`src/rtl/boot_loader_pkg.sv`:
```
// Shared definitions for the serial boot loader: state encoding and frame sync byte.
// Optional checksum stage is enabled by the BOOT_LOADER_CHECKSUM_EN macro in boot_loader.sv.
package boot_loader_pkg;

    localparam int STATE_W = 3;

    localparam logic [7:0] SYNC_BYTE = 8'hA5;

    typedef enum logic [STATE_W-1:0] {
        S_SYNC,
        S_LEN_LO,
        S_LEN_HI,
        S_DATA_LO,
        S_DATA_HI,
        S_CHECK,
        S_DONE,
        S_ERR
    } state_t;

endpackage

```
`src/rtl/boot_loader.sv`:
```
// Byte-stream boot loader: parses a sync/length/data frame and writes 16-bit words into RAM.
// Define BOOT_LOADER_CHECKSUM_EN to require a trailing XOR checksum byte before releasing the CPU.
module boot_loader
    import boot_loader_pkg::*;
#(
    parameter int ADDR_W = 8,
    parameter int DATA_W = 16
)
(
    input  logic              clock_50_b7a,
    input  logic              reset,
    input  logic              in_valid,
    input  logic [7:0]        in_data,
    output logic              in_ready,
    output logic              mem_we,
    output logic [ADDR_W-1:0] mem_addr,
    output logic [DATA_W-1:0] mem_wdata,
    output logic              cpu_hold,
    output logic              done,
    output logic              error
);

`ifdef BOOT_LOADER_CHECKSUM_EN
    localparam state_t FRAME_END = S_CHECK;
`else
    localparam state_t FRAME_END = S_DONE;
`endif

    state_t            state;
    state_t            next_state;
    logic [7:0]        len_lo;
    logic [15:0]       word_count;
    logic [7:0]        low_byte;
    logic [ADDR_W:0]   word_idx;
    logic              accept;
    logic [15:0]       len_in;
    logic              len_too_big;
    logic              last_word;
`ifdef BOOT_LOADER_CHECKSUM_EN
    logic [7:0]        xor_acc;
`endif

    assign accept      = in_valid && in_ready;
    assign len_in      = {in_data, len_lo};
    // The index counter has one spare bit so a full 2^ADDR_W image can finish without wrapping.
    assign len_too_big = 32'(len_in) > (32'd1 << ADDR_W);
    assign last_word   = (32'(word_idx) + 32'd1) == 32'(word_count);

    always_ff @(posedge clock_50_b7a) begin
        if (!reset) begin
            state <= S_SYNC;
        end else begin
            state <= next_state;
        end
    end

    always_comb begin
        next_state = state;
        if (accept) begin
            case (state)
                S_SYNC: begin
                    if (in_data == SYNC_BYTE) begin
                        next_state = S_LEN_LO;
                    end
                end
                S_LEN_LO:  next_state = S_LEN_HI;
                S_LEN_HI: begin
                    if (len_too_big) begin
                        next_state = S_ERR;
                    end else if (len_in == 16'd0) begin
                        next_state = FRAME_END;
                    end else begin
                        next_state = S_DATA_LO;
                    end
                end
                S_DATA_LO: next_state = S_DATA_HI;
                S_DATA_HI: next_state = last_word ? FRAME_END : S_DATA_LO;
`ifdef BOOT_LOADER_CHECKSUM_EN
                S_CHECK:   next_state = (in_data == xor_acc) ? S_DONE : S_ERR;
`else
                S_CHECK:   next_state = S_ERR;
`endif
                default:   next_state = state;
            endcase
        end
    end

    always_comb begin
        in_ready = 1'b1;
        cpu_hold = 1'b1;
        done     = 1'b0;
        error    = 1'b0;
        case (state)
            S_DONE: begin
                in_ready = 1'b0;
                cpu_hold = 1'b0;
                done     = 1'b1;
            end
            S_ERR: begin
                in_ready = 1'b0;
                error    = 1'b1;
            end
            default: ;
        endcase
    end

    // Write strobe is registered off the high-byte handshake, so it lands one cycle after acceptance.
    always_ff @(posedge clock_50_b7a) begin
        if (!reset) begin
            len_lo     <= '0;
            word_count <= '0;
            low_byte   <= '0;
            word_idx   <= '0;
            mem_we     <= 1'b0;
            mem_addr   <= '0;
            mem_wdata  <= '0;
        end else begin
            mem_we <= 1'b0;
            if (accept) begin
                case (state)
                    S_LEN_LO:  len_lo     <= in_data;
                    S_LEN_HI:  word_count <= len_in;
                    S_DATA_LO: low_byte   <= in_data;
                    S_DATA_HI: begin
                        mem_we    <= 1'b1;
                        mem_addr  <= word_idx[ADDR_W-1:0];
                        mem_wdata <= DATA_W'({in_data, low_byte});
                        word_idx  <= word_idx + (ADDR_W+1)'(1);
                    end
                    default: ;
                endcase
            end
        end
    end

`ifdef BOOT_LOADER_CHECKSUM_EN
    always_ff @(posedge clock_50_b7a) begin
        if (!reset) begin
            xor_acc <= '0;
        end else if (accept && (state == S_DATA_LO || state == S_DATA_HI)) begin
            xor_acc <= xor_acc ^ in_data;
        end
    end
`endif

endmodule

```
`config.mk`:
```
export PLATFORM = ihp-sg13g2
export DESIGN_NAME = boot_loader
export DESIGN_NICKNAME = d
export VERILOG_FILES = /design/src/rtl/boot_loader_pkg.sv /design/src/rtl/boot_loader.sv
export SDC_FILE = /design/constraint.sdc
export NUM_CORES = 1
export LEC_CHECK = 0
export BUFFER_PORTS_ARGS = -buffer_cell sg13g2_buf_4
export CAP_MARGIN = 30
export CORE_ASPECT_RATIO = 2
export CORE_MARGIN = 17
export CORE_UTILIZATION = 39
export DETAILED_ROUTE_END_ITERATION = 7
export GPL_TIMING_DRIVEN = 0
export PLACE_DENSITY = 0.61
export SETUP_SLACK_MARGIN = 0.05
export SYNTH_ARGS = -nofsm -noshare
export SYNTH_HDL_FRONTEND = slang
export SYNTH_SLANG_ARGS = --single-unit
```
`constraint.sdc`:
```
create_clock -name clock_50_b7a -period 1.4 [get_ports clock_50_b7a]
set_clock_uncertainty 0.1 [all_clocks]
set_input_delay 0.14 -clock clock_50_b7a [delete_from_list [all_inputs] [get_ports clock_50_b7a]]
set_output_delay 0.14 -clock clock_50_b7a [all_outputs]
set_load 0.01 [all_outputs]
```
Word-level counts from Yosys, hierarchy flattened. Index checks and enable logic that the tools add are counted. Widths: inputs -> output; s select.

Register bits: 69. Latch bits: 0. Memory bits (writable): 0. Bits in read-only memories: 0. Logic and storage cells: 42. Memories kept: 0.

Add/sub/neg operators: 2. $mul: 0. Div/mod/pow operators: 0. Order comparisons: 1. Equal/unequal tests: 10. Shift operators: 0. Mux-type cells: 10. Bitwise operators: 0. Reduce and logical (&&, ||, !) cells: 11.

Operators with widths (number): $pmux 3 s6 (1); $eq 10x16->1 (1); $gt 16x9->1 const B (1); $logic_not 16->1 (1); $eq 3x3->1 const B (4); $mux 3 (4); $add 9x1->10 const B (1); $reduce_and 2->1 (5); $add 9x1->9 const B (1); $eq 8x8->1 const B (1); $eq 3x2->1 const B (2); $reduce_bool 6->1 (1); $mux 1 (5); $eq 3x1->1 const B (1); $logic_not 3->1 (1); $reduce_and 3->1 (1); $ne 2x2->1 const B (1); $reduce_or 2->1 (1); $logic_and 1x1->1 (1).

Longest topological paths before layout. Gate-level depths: netlist (run 1).

Depth after elaboration: 5. Mapped depth: 7.

Worst setup path before layout (run 1). OpenSTA, ideal clock, no wires.

Kind: reg-to-reg. From: register word_idx[1]. To: register state[2]. Setup time: 0.124 ns. Arrival time: 0.994 ns. Path slack: 0.182 ns. Cell stages (with the launch flop): 8. Buffers on the path: 1. Period minus slack after synthesis: 1.218 ns. Cells stage by stage: dfrbpq_1 > nand4_1 > buf_4 > nor3_2 > mux2_1 > nand4_1 > or3_1 > a21oi_2.

Longest elaborated chain between the ends: 4.

Ends and longest elaborated chain: from (decl) (line boot_loader.sv:34) `logic [ADDR_W:0] word_idx;`; from (signal assigned) (line boot_loader.sv:128) `word_idx <= word_idx + (ADDR_W+1)'(1);`; $add 9x1->10 (line boot_loader.sv:47) `assign last_word = (32'(word_idx) + 32'd1) == 32'(word_count);`; $eq 10x16->1 (line boot_loader.sv:47); $mux 3 (line boot_loader.sv:77) `S_DATA_HI: next_state = last_word ? FRAME_END : S_DATA_LO;`; $pmux 3 s6 (line boot_loader.sv:60) `case (state)`; to (signal assigned) (line boot_loader.sv:53) `state <= next_state;`; to (decl) (line boot_loader.sv:29) `state_t state;`.

No other way between the ends. A chain may end at the register's enable or synchronous reset.

Worst setup path after layout (run 1).
From: register word_idx[2]. To: register state[2].

Same word-level chain as after synthesis.

==> impl_results.html, run 1 <==
<table>
<tr><th>Metric</th><th>Value</th></tr>
<tr><th colspan="2">Setup path</th></tr>
<tr><td>Type of element capturing the critical path</td><td>flop</td></tr>
<tr><td>Max Fanout on Critical Path</td><td>4</td></tr>
<tr><td>Crit path arrival time</td><td>1420 ps</td></tr>
<tr><td>CP cell instances</td><td>buf_1 -&gt; nand3_1 -&gt; xnor2_1 -&gt; and3_1 -&gt; nand4_1 -&gt; buf_2 -&gt; or3_1 -&gt; a21oi_2</td></tr>
<tr><td>Startpoint type of the worst setup path</td><td>flop</td></tr>
<tr><td>Cell type of the slowest stage on the worst timing path</td><td>sg13g2_dfrbpq_2</td></tr>
<tr><td>Critical path type</td><td>reg -&gt; reg</td></tr>
<tr><td>Critical path buffer and inverter count</td><td>2</td></tr>
<tr><td>Data required time of the critical path</td><td>1470 ps</td></tr>
<tr><td>Largest stage delay, worst path</td><td>210 ps</td></tr>
<tr><td>Cell family with the largest share of critical-path delay</td><td>simple AND/OR/NAND/NOR gates</td></tr>
<tr><th colspan="2">Place</th></tr>
<tr><td>Placed cell count</td><td>487</td></tr>
<tr><td>Final weighted congestion in routability-driven placement</td><td>0.4876</td></tr>
<tr><td>Estimated wirelength of the detail-placed design</td><td>9.814 mm</td></tr>
<tr><td>Port bufs</td><td>38</td></tr>
<tr><th colspan="2">Cells and area</th></tr>
<tr><td>Ratio of cells with drive above 1 in the final layout</td><td>15.81%</td></tr>
<tr><td>Flip-flop and latch area</td><td>3389 um2</td></tr>
<tr><td>Number of antenna cells inserted</td><td>0</td></tr>
<tr><td>Fill cell total of the finished layout</td><td>877</td></tr>
<tr><td>Final cell count without fillers</td><td>between 500 and 600</td></tr>
<tr><td>Relative area change from synthesis to final layout</td><td>38.08%</td></tr>
<tr><td>Final-stage net count</td><td>546</td></tr>
<tr><td>Multi-input logic area</td><td>2635 um2</td></tr>
<tr><th colspan="2">Drt</th></tr>
<tr><td>Antenna Violating Nets Remaining</td><td>0</td></tr>
<tr><td>Final routed wire length divided by cell count</td><td>23.17 um</td></tr>
<tr><td>Final routed wirelength across all metal layers</td><td>12.61 mm</td></tr>
<tr><td>Detailed-router iteration count before antenna repair</td><td>4</td></tr>
<tr><td>Vias per cell</td><td>around 5.2</td></tr>
<tr><td>Count of vias placed by the detailed router</td><td>about 2800</td></tr>
<tr><td>Post-route DRC</td><td>0</td></tr>
<tr><td>1st-iter DRT viols</td><td>130</td></tr>
<tr><th colspan="2">Min path</th></tr>
<tr><td>Worst Hold Class</td><td>in -&gt; reg</td></tr>
<tr><th colspan="2">Logic synthesis</th></tr>
<tr><td>Fraction of synthesized cell area taken by the top area cell type</td><td>between 50% and 60%</td></tr>
<tr><td>Ranking of synthesized cells by area</td><td>sg13g2_dfrbpq_1 54%, sg13g2_nand2_1 7.2%, sg13g2_a21oi_1 6.6%</td></tr>
<tr><td>Post-synthesis mux area share</td><td>4.383%</td></tr>
<tr><td>Synthesized-area fraction occupied by ao, oa, aoi and oai cells</td><td>between 8 and 9%</td></tr>
<tr><td>Summed instance area of the synthesized netlist</td><td>6209 um2</td></tr>
<tr><td>Post-synth top area cell</td><td>sg13g2_dfrbpq_1</td></tr>
<tr><td>Flip-flop cell with the highest count after synthesis</td><td>sg13g2_dfrbpq_1</td></tr>
<tr><td>Synthesis Warnings</td><td>1</td></tr>
<tr><td>Main combinational cell family by area after synthesis</td><td>simple AND/OR/NAND/NOR gates</td></tr>
<tr><td>XOR/XNOR share of the synthesized area</td><td>roughly 4.4%</td></tr>
<tr><td>Mean area per synthesized cell</td><td>17.06 um2</td></tr>
<tr><td>Syn Inst Count</td><td>roughly 360</td></tr>
<tr><td>Post-synth cell types</td><td>32</td></tr>
<tr><td>Simple-Gate Fraction of Synth Area</td><td>between 20% and 30%</td></tr>
<tr><td>Fraction of the yosys area taken by sequential cells</td><td>54.44%</td></tr>
<tr><td>Number of synthesized register bits</td><td>69</td></tr>
<tr><th colspan="2">Pwr</th></tr>
<tr><td>Pwr Density</td><td>around 620 nW/um2</td></tr>
<tr><td>Maximum ir drop on the vdd rail</td><td>37950 uV</td></tr>
<tr><td>PnR Total Power</td><td>5.356 mW</td></tr>
<tr><td>Leakage power</td><td>476.8 nW</td></tr>
<tr><th colspan="2">Timing</th></tr>
<tr><td>Worst slew margin relative to its limit</td><td>91.30%</td></tr>
<tr><td>Period minus WS final</td><td>1352 ps</td></tr>
<tr><td>Final setup violating endpoints</td><td>0</td></tr>
<tr><td>Max-fanout violation count</td><td>1</td></tr>
<tr><td>Final max-slew violation count</td><td>0</td></tr>
<tr><td>Period utilisation layout</td><td>96.57%</td></tr>
<tr><td>Final TNS setup</td><td>0 ps</td></tr>
<tr><td>Unrepaired setup endpoints after global routing</td><td>true</td></tr>
<tr><td>Hold violation total from the final report</td><td>0</td></tr>
<tr><td>F_max</td><td>739.6 MHz</td></tr>
<tr><td>Pin slew with the least headroom to its limit</td><td>218.1 ps</td></tr>
<tr><td>Post-route worst hold slack</td><td>29.57 ps</td></tr>
<tr><th colspan="2">Floorplan</th></tr>
<tr><td>Height of the chip</td><td>212.4 um</td></tr>
<tr><td>Full die area</td><td>around 26000 um2</td></tr>
<tr><td>Ports</td><td>40</td></tr>
<tr><td>Die width</td><td>around 120 um</td></tr>
<tr><td>Core region area</td><td>around 15000 um2</td></tr>
<tr><td>Tapcell count</td><td>0</td></tr>
<tr><td>Core Rows</td><td>46</td></tr>
<tr><td>Initial cell density of the core</td><td>about two fifths</td></tr>
<tr><th colspan="2">Run status</th></tr>
<tr><td>Violations in the final reports</td><td>max-fanout violations</td></tr>
<tr><td>Status</td><td>complete, but fails checks</td></tr>
<tr><th colspan="2">Global routing</th></tr>
<tr><td>Wire length of the first global-routing pass</td><td>19.81 mm</td></tr>
<tr><td>Number of global-route vias before repair</td><td>2933</td></tr>
<tr><td>All-Layer GR Usage</td><td>7.044%</td></tr>
<tr><td>Largest net degree at the start of global routing</td><td>17</td></tr>
<tr><td>Remaining Overflow, GRT</td><td>0</td></tr>
<tr><td>Initial antenna violation count</td><td>0</td></tr>
<tr><th colspan="2">CTS</th></tr>
<tr><td>Number of buffers on the longest clock path</td><td>2</td></tr>
<tr><td>Total clock buffers created by CTS</td><td>17</td></tr>
<tr><td>CTS clock-pin slew for the worst setup and hold paths</td><td>about 30 ps</td></tr>
<tr><td>Clock tree from TritonCTS</td><td>done</td></tr>
<tr><td>Number of clock sinks</td><td>69</td></tr>
<tr><td>Clock insertion delay at the later pin of the skew report</td><td>290 ps</td></tr>
<tr><td>Root Buffer</td><td>sg13g2_buf_8</td></tr>
<tr><td>Count of H-tree levels built during CTS</td><td>4</td></tr>
<tr><th colspan="2">Job</th></tr>
<tr><td>Max-capacitance violation count</td><td>0</td></tr>
</table>
[tightest hold or removal path, cell delays in order]
cell and delay [ps]:
sg13g2_buf_4 70, sg13g2_nand3_1 70, sg13g2_a221oi_1 90
[through the flow]
step                      setup WS (ps)  util, %  area [um2]
after global placement           -62.52    46.98        7254
final                             47.96    55.52        8573
after floorplan                   181.6        -        6702
after CTS                         11.50    54.72        8450
after global routing             -45.80    55.52        8573
after detailed placement         -128.6    47.78        7377
[Yosys cell counts (5+ instances only)]
cell / n
sg13g2_nor3_1: 7
sg13g2_nand3_1: 5
sg13g2_mux2_1: 15
sg13g2_o21ai_1: 8
sg13g2_buf_1: 15
sg13g2_nor2_1: 21
sg13g2_xor2_1: 8
sg13g2_nand2_1: 62
sg13g2_nor4_1: 6
sg13g2_inv_1: 7
sg13g2_a21oi_1: 45
sg13g2_xnor2_1: 11
sg13g2_dfrbpq_1: 69
sg13g2_nand2b_1: 39
sg13g2_and2_1: 17
[timing repair]
item	in CTS	in global routing
gates resized for setup	10	15
hold buffers	9	0
setup endpoints to repair	44	50
setup buffers	12	8
hold endpoints to repair	28	0
cloned	0	0
pin swaps	7	6
[area by class of cell]
cell class                      instances  share of cell area (%)
Sequential cell                        69                   39.53
Multi-Input combinational cell        267                   30.73
Timing Repair Buffer                   84                   11.79
Clock buffer                           17                   8.741
Tie cell                               69                   5.841
Buffer                                 20                   2.201
Clock inverter                         11                  0.6984
Inverter                                7                  0.4656
[cell usage in the layout (no fill, tap or decap), types with 2 or more instances in the layout]
cell type / instances
sg13g2_a21oi_1: 45
sg13g2_a221oi_1: 3
sg13g2_and2_1: 17
sg13g2_buf_1: 43
sg13g2_buf_16: 16
sg13g2_buf_2: 6
sg13g2_buf_4: 44
sg13g2_buf_8: 3
sg13g2_dfrbpq_1: 64
sg13g2_dfrbpq_2: 5
sg13g2_dlygate4sd3_1: 9
sg13g2_inv_1: 17
sg13g2_mux2_1: 15
sg13g2_nand2_1: 61
sg13g2_nand2b_1: 38
sg13g2_nand3_1: 5
sg13g2_nand4_1: 4
sg13g2_nor2_1: 21
sg13g2_nor2_2: 2
sg13g2_nor2b_1: 4
sg13g2_nor3_1: 4
sg13g2_nor3_2: 5
sg13g2_nor4_1: 6
sg13g2_o21ai_1: 8
sg13g2_tiehi: 69
sg13g2_xnor2_1: 11
sg13g2_xor2_1: 8
[power by group]
group	total [mW]	internal, mW	switching [mW]
Sequential	2.72	2.70	0.0137
Clock	2.43	1.73	0.704
Combinational	0.206	0.0847	0.121
Total	5.36	4.52	0.839
[cells by family (layout without fill, tap and decap cells)]
group	after synthesis	after routing
and+or+nand+nor	175	175
AOI/OAI and AO/OA	58	58
other	1	69
muxes	15	15
xor gates and xnor gates	19	19
DFF	69	69
buffers and inverters	27	139
[worst paths after layout]
path | startpoint | end | slack, ps | depth (start not counted)
setup / recovery | word_idx[2] | state[2] | 50 | 8
hold / removal | in_valid | state[0] | 30 | 3
setup reg to reg | word_idx[2] | state[2] | 50 | 8
hold reg to reg | low_byte[2] | mem_wdata[2] | 190 | 2
[per-layer routing]
metal / wire length (um) / up-vias / global-route usage [%]
Metal1: - / 1556 / -
Metal2: 7456 / 1229 / 20.23
Metal3: 4463 / 64 / 9.064
Metal4: 688 / 0 / 0.4874
Metal5: 0 / - / 0
[flip-flops by register name, summed over array words and instances (netlist names)]
register,flops
mem_wdata,16
word_count,16
word_idx,9
len_lo,8
low_byte,8
mem_addr,8
state,3
mem_we,1
No activity file was read; power rests on OpenSTA's default activity.
==> inputs of run 2 (changes only) <==
--- a/config.mk
+++ b/config.mk
@@ -12,7 +12,7 @@
 export CORE_UTILIZATION = 39
 export DETAILED_ROUTE_END_ITERATION = 7
 export GPL_TIMING_DRIVEN = 0
-export PLACE_DENSITY = 0.61
+export PLACE_DENSITY = 0.55
 export SETUP_SLACK_MARGIN = 0.05
 export SYNTH_ARGS = -nofsm -noshare
 export SYNTH_HDL_FRONTEND = slang
==> impl_results.html, run 2 (synthesis results as in run 1) <==
<table>
<tr><th>Metric</th><th>Value</th></tr>
<tr><th colspan="2">Run status</th></tr>
<tr><td>Status</td><td>complete, but fails checks (unchanged)</td></tr>
<tr><td>Violations in the final reports</td><td>max-fanout violations (unchanged)</td></tr>
<tr><th colspan="2">Timing</th></tr>
<tr><td>Post-route worst hold slack</td><td>25.32 ps (was 29.57 ps)</td></tr>
<tr><td>Hold violation total from the final report</td><td>0 (unchanged)</td></tr>
<tr><td>Worst setup margin</td><td>63.81 ps (was 47.96 ps)</td></tr>
<tr><td>F_max</td><td>748.4 MHz (was 739.6 MHz)</td></tr>
<tr><td>Final max-slew violation count</td><td>0 (unchanged)</td></tr>
<tr><td>Unrepaired setup endpoints after global routing</td><td>true (unchanged)</td></tr>
<tr><td>Worst slew margin relative to its limit</td><td>91.50% (was 91.30%)</td></tr>
<tr><td>Period utilisation layout</td><td>95.44% (was 96.57%)</td></tr>
<tr><td>Period minus WS final</td><td>1336 ps (was 1352 ps)</td></tr>
<tr><td>Pin slew with the least headroom to its limit</td><td>213.0 ps (was 218.1 ps)</td></tr>
<tr><td>Max-fanout violation count</td><td>1 (unchanged)</td></tr>
<tr><td>Final setup violating endpoints</td><td>0 (unchanged)</td></tr>
<tr><td>Final TNS setup</td><td>0 ps (unchanged)</td></tr>
<tr><th colspan="2">CTS</th></tr>
<tr><td>Total clock buffers created by CTS</td><td>17 (unchanged)</td></tr>
<tr><td>Clock tree from TritonCTS</td><td>done (unchanged)</td></tr>
<tr><td>Number of clock sinks</td><td>69 (unchanged)</td></tr>
<tr><td>CTS clock-pin slew for the worst setup and hold paths</td><td>30 ps (about the same)</td></tr>
<tr><td>Count of H-tree levels built during CTS</td><td>4 (unchanged)</td></tr>
<tr><td>Number of buffers on the longest clock path</td><td>2 (unchanged)</td></tr>
<tr><td>Root Buffer</td><td>sg13g2_buf_8 (unchanged)</td></tr>
<tr><td>Clock insertion delay at the later pin of the skew report</td><td>300 ps (was 290 ps)</td></tr>
<tr><th colspan="2">Place</th></tr>
<tr><td>Final weighted congestion in routability-driven placement</td><td>0.4790 (was 0.4876)</td></tr>
<tr><td>Setup slack at placement</td><td>-81.74 ps (was -128.6 ps)</td></tr>
<tr><td>Area after detailed placement</td><td>7377 um2 (unchanged)</td></tr>
<tr><td>Estimated wirelength of the detail-placed design</td><td>9.811 mm (was 9.814 mm)</td></tr>
<tr><td>Port bufs</td><td>38 (unchanged)</td></tr>
<tr><th colspan="2">Global routing</th></tr>
<tr><td>Wire length of the first global-routing pass</td><td>19.67 mm (was 19.81 mm)</td></tr>
<tr><td>Remaining Overflow, GRT</td><td>0 (unchanged)</td></tr>
<tr><td>Number of global-route vias before repair</td><td>2913 (was 2933)</td></tr>
<tr><td>Largest net degree at the start of global routing</td><td>17 (unchanged)</td></tr>
<tr><td>All-Layer GR Usage</td><td>7.125% (was 7.044%)</td></tr>
<tr><td>Initial antenna violation count</td><td>0 (unchanged)</td></tr>
<tr><th colspan="2">Pwr</th></tr>
<tr><td>Pwr Density</td><td>628.9 nW/um2 (was 624.7 nW/um2)</td></tr>
<tr><td>Reported net switching power</td><td>845.1 uW (was 838.7 uW)</td></tr>
<tr><td>Reg power frac</td><td>50.6% (was 50.7%)</td></tr>
<tr><td>Share of total power in the clock network</td><td>45.4% (about the same)</td></tr>
<tr><td>Maximum ir drop on the vdd rail</td><td>8711 uV (was 37950 uV)</td></tr>
<tr><td>Pint</td><td>4.519 mW (was 4.517 mW)</td></tr>
<tr><td>Combinational power share</td><td>3.9% (about the same)</td></tr>
<tr><td>Leakage power</td><td>476.8 nW (about the same)</td></tr>
<tr><td>PnR Total Power</td><td>5.364 mW (was 5.356 mW)</td></tr>
<tr><td>Switch share</td><td>15.75% (was 15.66%)</td></tr>
<tr><th colspan="2">Cells and area</th></tr>
<tr><td>Relative area change from synthesis to final layout</td><td>37.38% (was 38.08%)</td></tr>
<tr><td>Commonest cells after routing, fill and taps aside</td><td>69 x sg13g2_tiehi, 64 x sg13g2_dfrbpq_1, 59 x sg13g2_nand2_1, 45 x sg13g2_a21oi_1, 43 x sg13g2_buf_4 (was 69 x sg13g2_tiehi, 64 x sg13g2_dfrbpq_1, 61 x sg13g2_nand2_1, 45 x sg13g2_a21oi_1, 44 x sg13g2_buf_4)</td></tr>
<tr><td>Final-stage net count</td><td>539 (was 546)</td></tr>
<tr><td>Ratio of cells with drive above 1 in the final layout</td><td>16.20% (was 15.81%)</td></tr>
<tr><td>Number of antenna cells inserted</td><td>0 (unchanged)</td></tr>
<tr><td>Final design area excluding fillers</td><td>8529 um2 (was 8573 um2)</td></tr>
<tr><td>Most common library cell in the layout ignoring fill and taps</td><td>sg13g2_tiehi (unchanged)</td></tr>
<tr><td>Largest regs</td><td>mem_wdata (16), word_count (16), word_idx (9) (unchanged)</td></tr>
<tr><th colspan="2">Min path</th></tr>
<tr><td>Worst hold stages</td><td>4 (was 3)</td></tr>
<tr><td>Worst Hold End</td><td>state[1] (was state[0])</td></tr>
<tr><td>Worst Hold Class</td><td>in -&gt; reg (unchanged)</td></tr>
<tr><td>Launch point of the worst hold path</td><td>in_valid (unchanged)</td></tr>
<tr><th colspan="2">Setup path</th></tr>
<tr><td>Data required time of the critical path</td><td>1460 ps (was 1470 ps)</td></tr>
<tr><td>Critical path type</td><td>reg -&gt; reg (unchanged)</td></tr>
<tr><td>Crit path arrival time</td><td>1390 ps (was 1420 ps)</td></tr>
<tr><td>Worst r2r dst</td><td>state[0] (was state[2])</td></tr>
<tr><td>Critical register-to-register path startpoint</td><td>word_idx[3] (was word_idx[2])</td></tr>
<tr><td>Worst-case reg-to-reg path depth</td><td>7 (was 8)</td></tr>
<tr><td>Register-to-register setup slack</td><td>60 ps (was 50 ps)</td></tr>
<tr><td>Type of element capturing the critical path</td><td>flop (unchanged)</td></tr>
<tr><td>Max Fanout on Critical Path</td><td>5 (was 4)</td></tr>
<tr><td>Startpoint type of the worst setup path</td><td>flop (unchanged)</td></tr>
<tr><th colspan="2">Drt</th></tr>
<tr><td>Antenna Violating Nets Remaining</td><td>0 (unchanged)</td></tr>
<tr><td>Post-route DRC</td><td>0 (unchanged)</td></tr>
<tr><td>Vias per cell</td><td>5.294 (was 5.237)</td></tr>
<tr><td>Final routed wire length divided by cell count</td><td>23.64 um (was 23.17 um)</td></tr>
<tr><td>1st-iter DRT viols</td><td>126 (was 130)</td></tr>
<tr><td>Detailed-router iteration count before antenna repair</td><td>4 (unchanged)</td></tr>
<tr><td>Final routed wirelength across all metal layers</td><td>12.70 mm (was 12.61 mm)</td></tr>
<tr><td>Count of vias placed by the detailed router</td><td>2843 (was 2849)</td></tr>
<tr><th colspan="2">Job</th></tr>
<tr><td>Max-capacitance violation count</td><td>0 (unchanged)</td></tr>
<tr><th colspan="2">Floorplan</th></tr>
<tr><td>Ports</td><td>40 (unchanged)</td></tr>
<tr><td>Core region area</td><td>15440 um2 (unchanged)</td></tr>
<tr><td>Full die area</td><td>26180 um2 (unchanged)</td></tr>
<tr><td>Tapcell count</td><td>0 (unchanged)</td></tr>
<tr><td>Initial cell density of the core</td><td>40.21% (unchanged)</td></tr>
<tr><td>Core Rows</td><td>46 (unchanged)</td></tr>
<tr><td>Height of the chip</td><td>212.4 um (unchanged)</td></tr>
<tr><td>Die width</td><td>123.2 um (unchanged)</td></tr>
</table>
run 2: changes by cell type in the layout (fill, tap and decap cells not counted), sizes merged:
cell	previous run	this run
dlygate4sd3	9	10
buf	112	104
run 2: worst max-delay path by stage:
stage | cells after the start | slack [ps] | endpoint | startpoint
finish | 7 | 60 | state[0] | word_idx[3]
global route | 8 | -10 | state[2] | word_idx[3]
CTS | 6 | 40 | done | state[2]
detailed placement | 8 | -80 | mem_wdata[15] | state[2]
global placement | 6 | -5 | state[0] | word_count[11]
floorplan | 7 | 180 | state[2] | word_idx[1]
run 2: layout make-up:
type / count / area [um2]
inverters: 7 / 39.92
multi-input cells: 267 / 2654
clock buffers: 17 / 749.3
flip-flops and latches: 69 / 3389
repair buffers: 77 / 954.4
clock inverters: 11 / 59.88
plain buffers: 20 / 181.4
fillers: 899 / 6911
tie cells: 69 / 500.8
run 2: through the flow:
| stage | util (%) | std cells |
|---|---|---|
| after floorplan | - | 432 |
| after global placement | 46.98 | 470 |
| after detailed placement | 47.78 | 487 |
| after CTS | 54.89 | 536 |
| after global routing | 55.24 | 537 |
| final | 55.24 | 537 |
run 2: worst max-delay path: stages (launching register included):
cell,delay (ps)
sg13g2_dfrbpq_2,210
sg13g2_nand4_1,120
sg13g2_buf_4,110
sg13g2_nor3_2,120
sg13g2_mux2_1,130
sg13g2_nand4_1,160
sg13g2_o21ai_1,130
sg13g2_a221oi_1,110
run 2: repair_timing:
action                                 in CTS  in global routing
hold buffers                               10                  0
setup endpoints to repair                  44                 47
pin swaps                                   6                  6
endpoints found under the hold margin      26                  0
setup buffers                              11                  1
resized for setup                          11                 12
run 2: power by group through the flow:
stage	registers (mW)	clock network (mW)	logic [mW]
floorplan	2.73	0	0.109
global placement	2.74	0	0.172
detailed placement	2.74	0	0.184
CTS	2.71	2.49	0.205
global route	2.72	2.57	0.234
finish	2.72	2.44	0.210
run 2: layer usage:
metal,up-vias,wire [um],track usage [%]
Metal1,1544,-,-
Metal2,1262,7733,20.43
Metal3,37,4660,9.439
Metal4,0,304,0.1625
Metal5,-,0,0
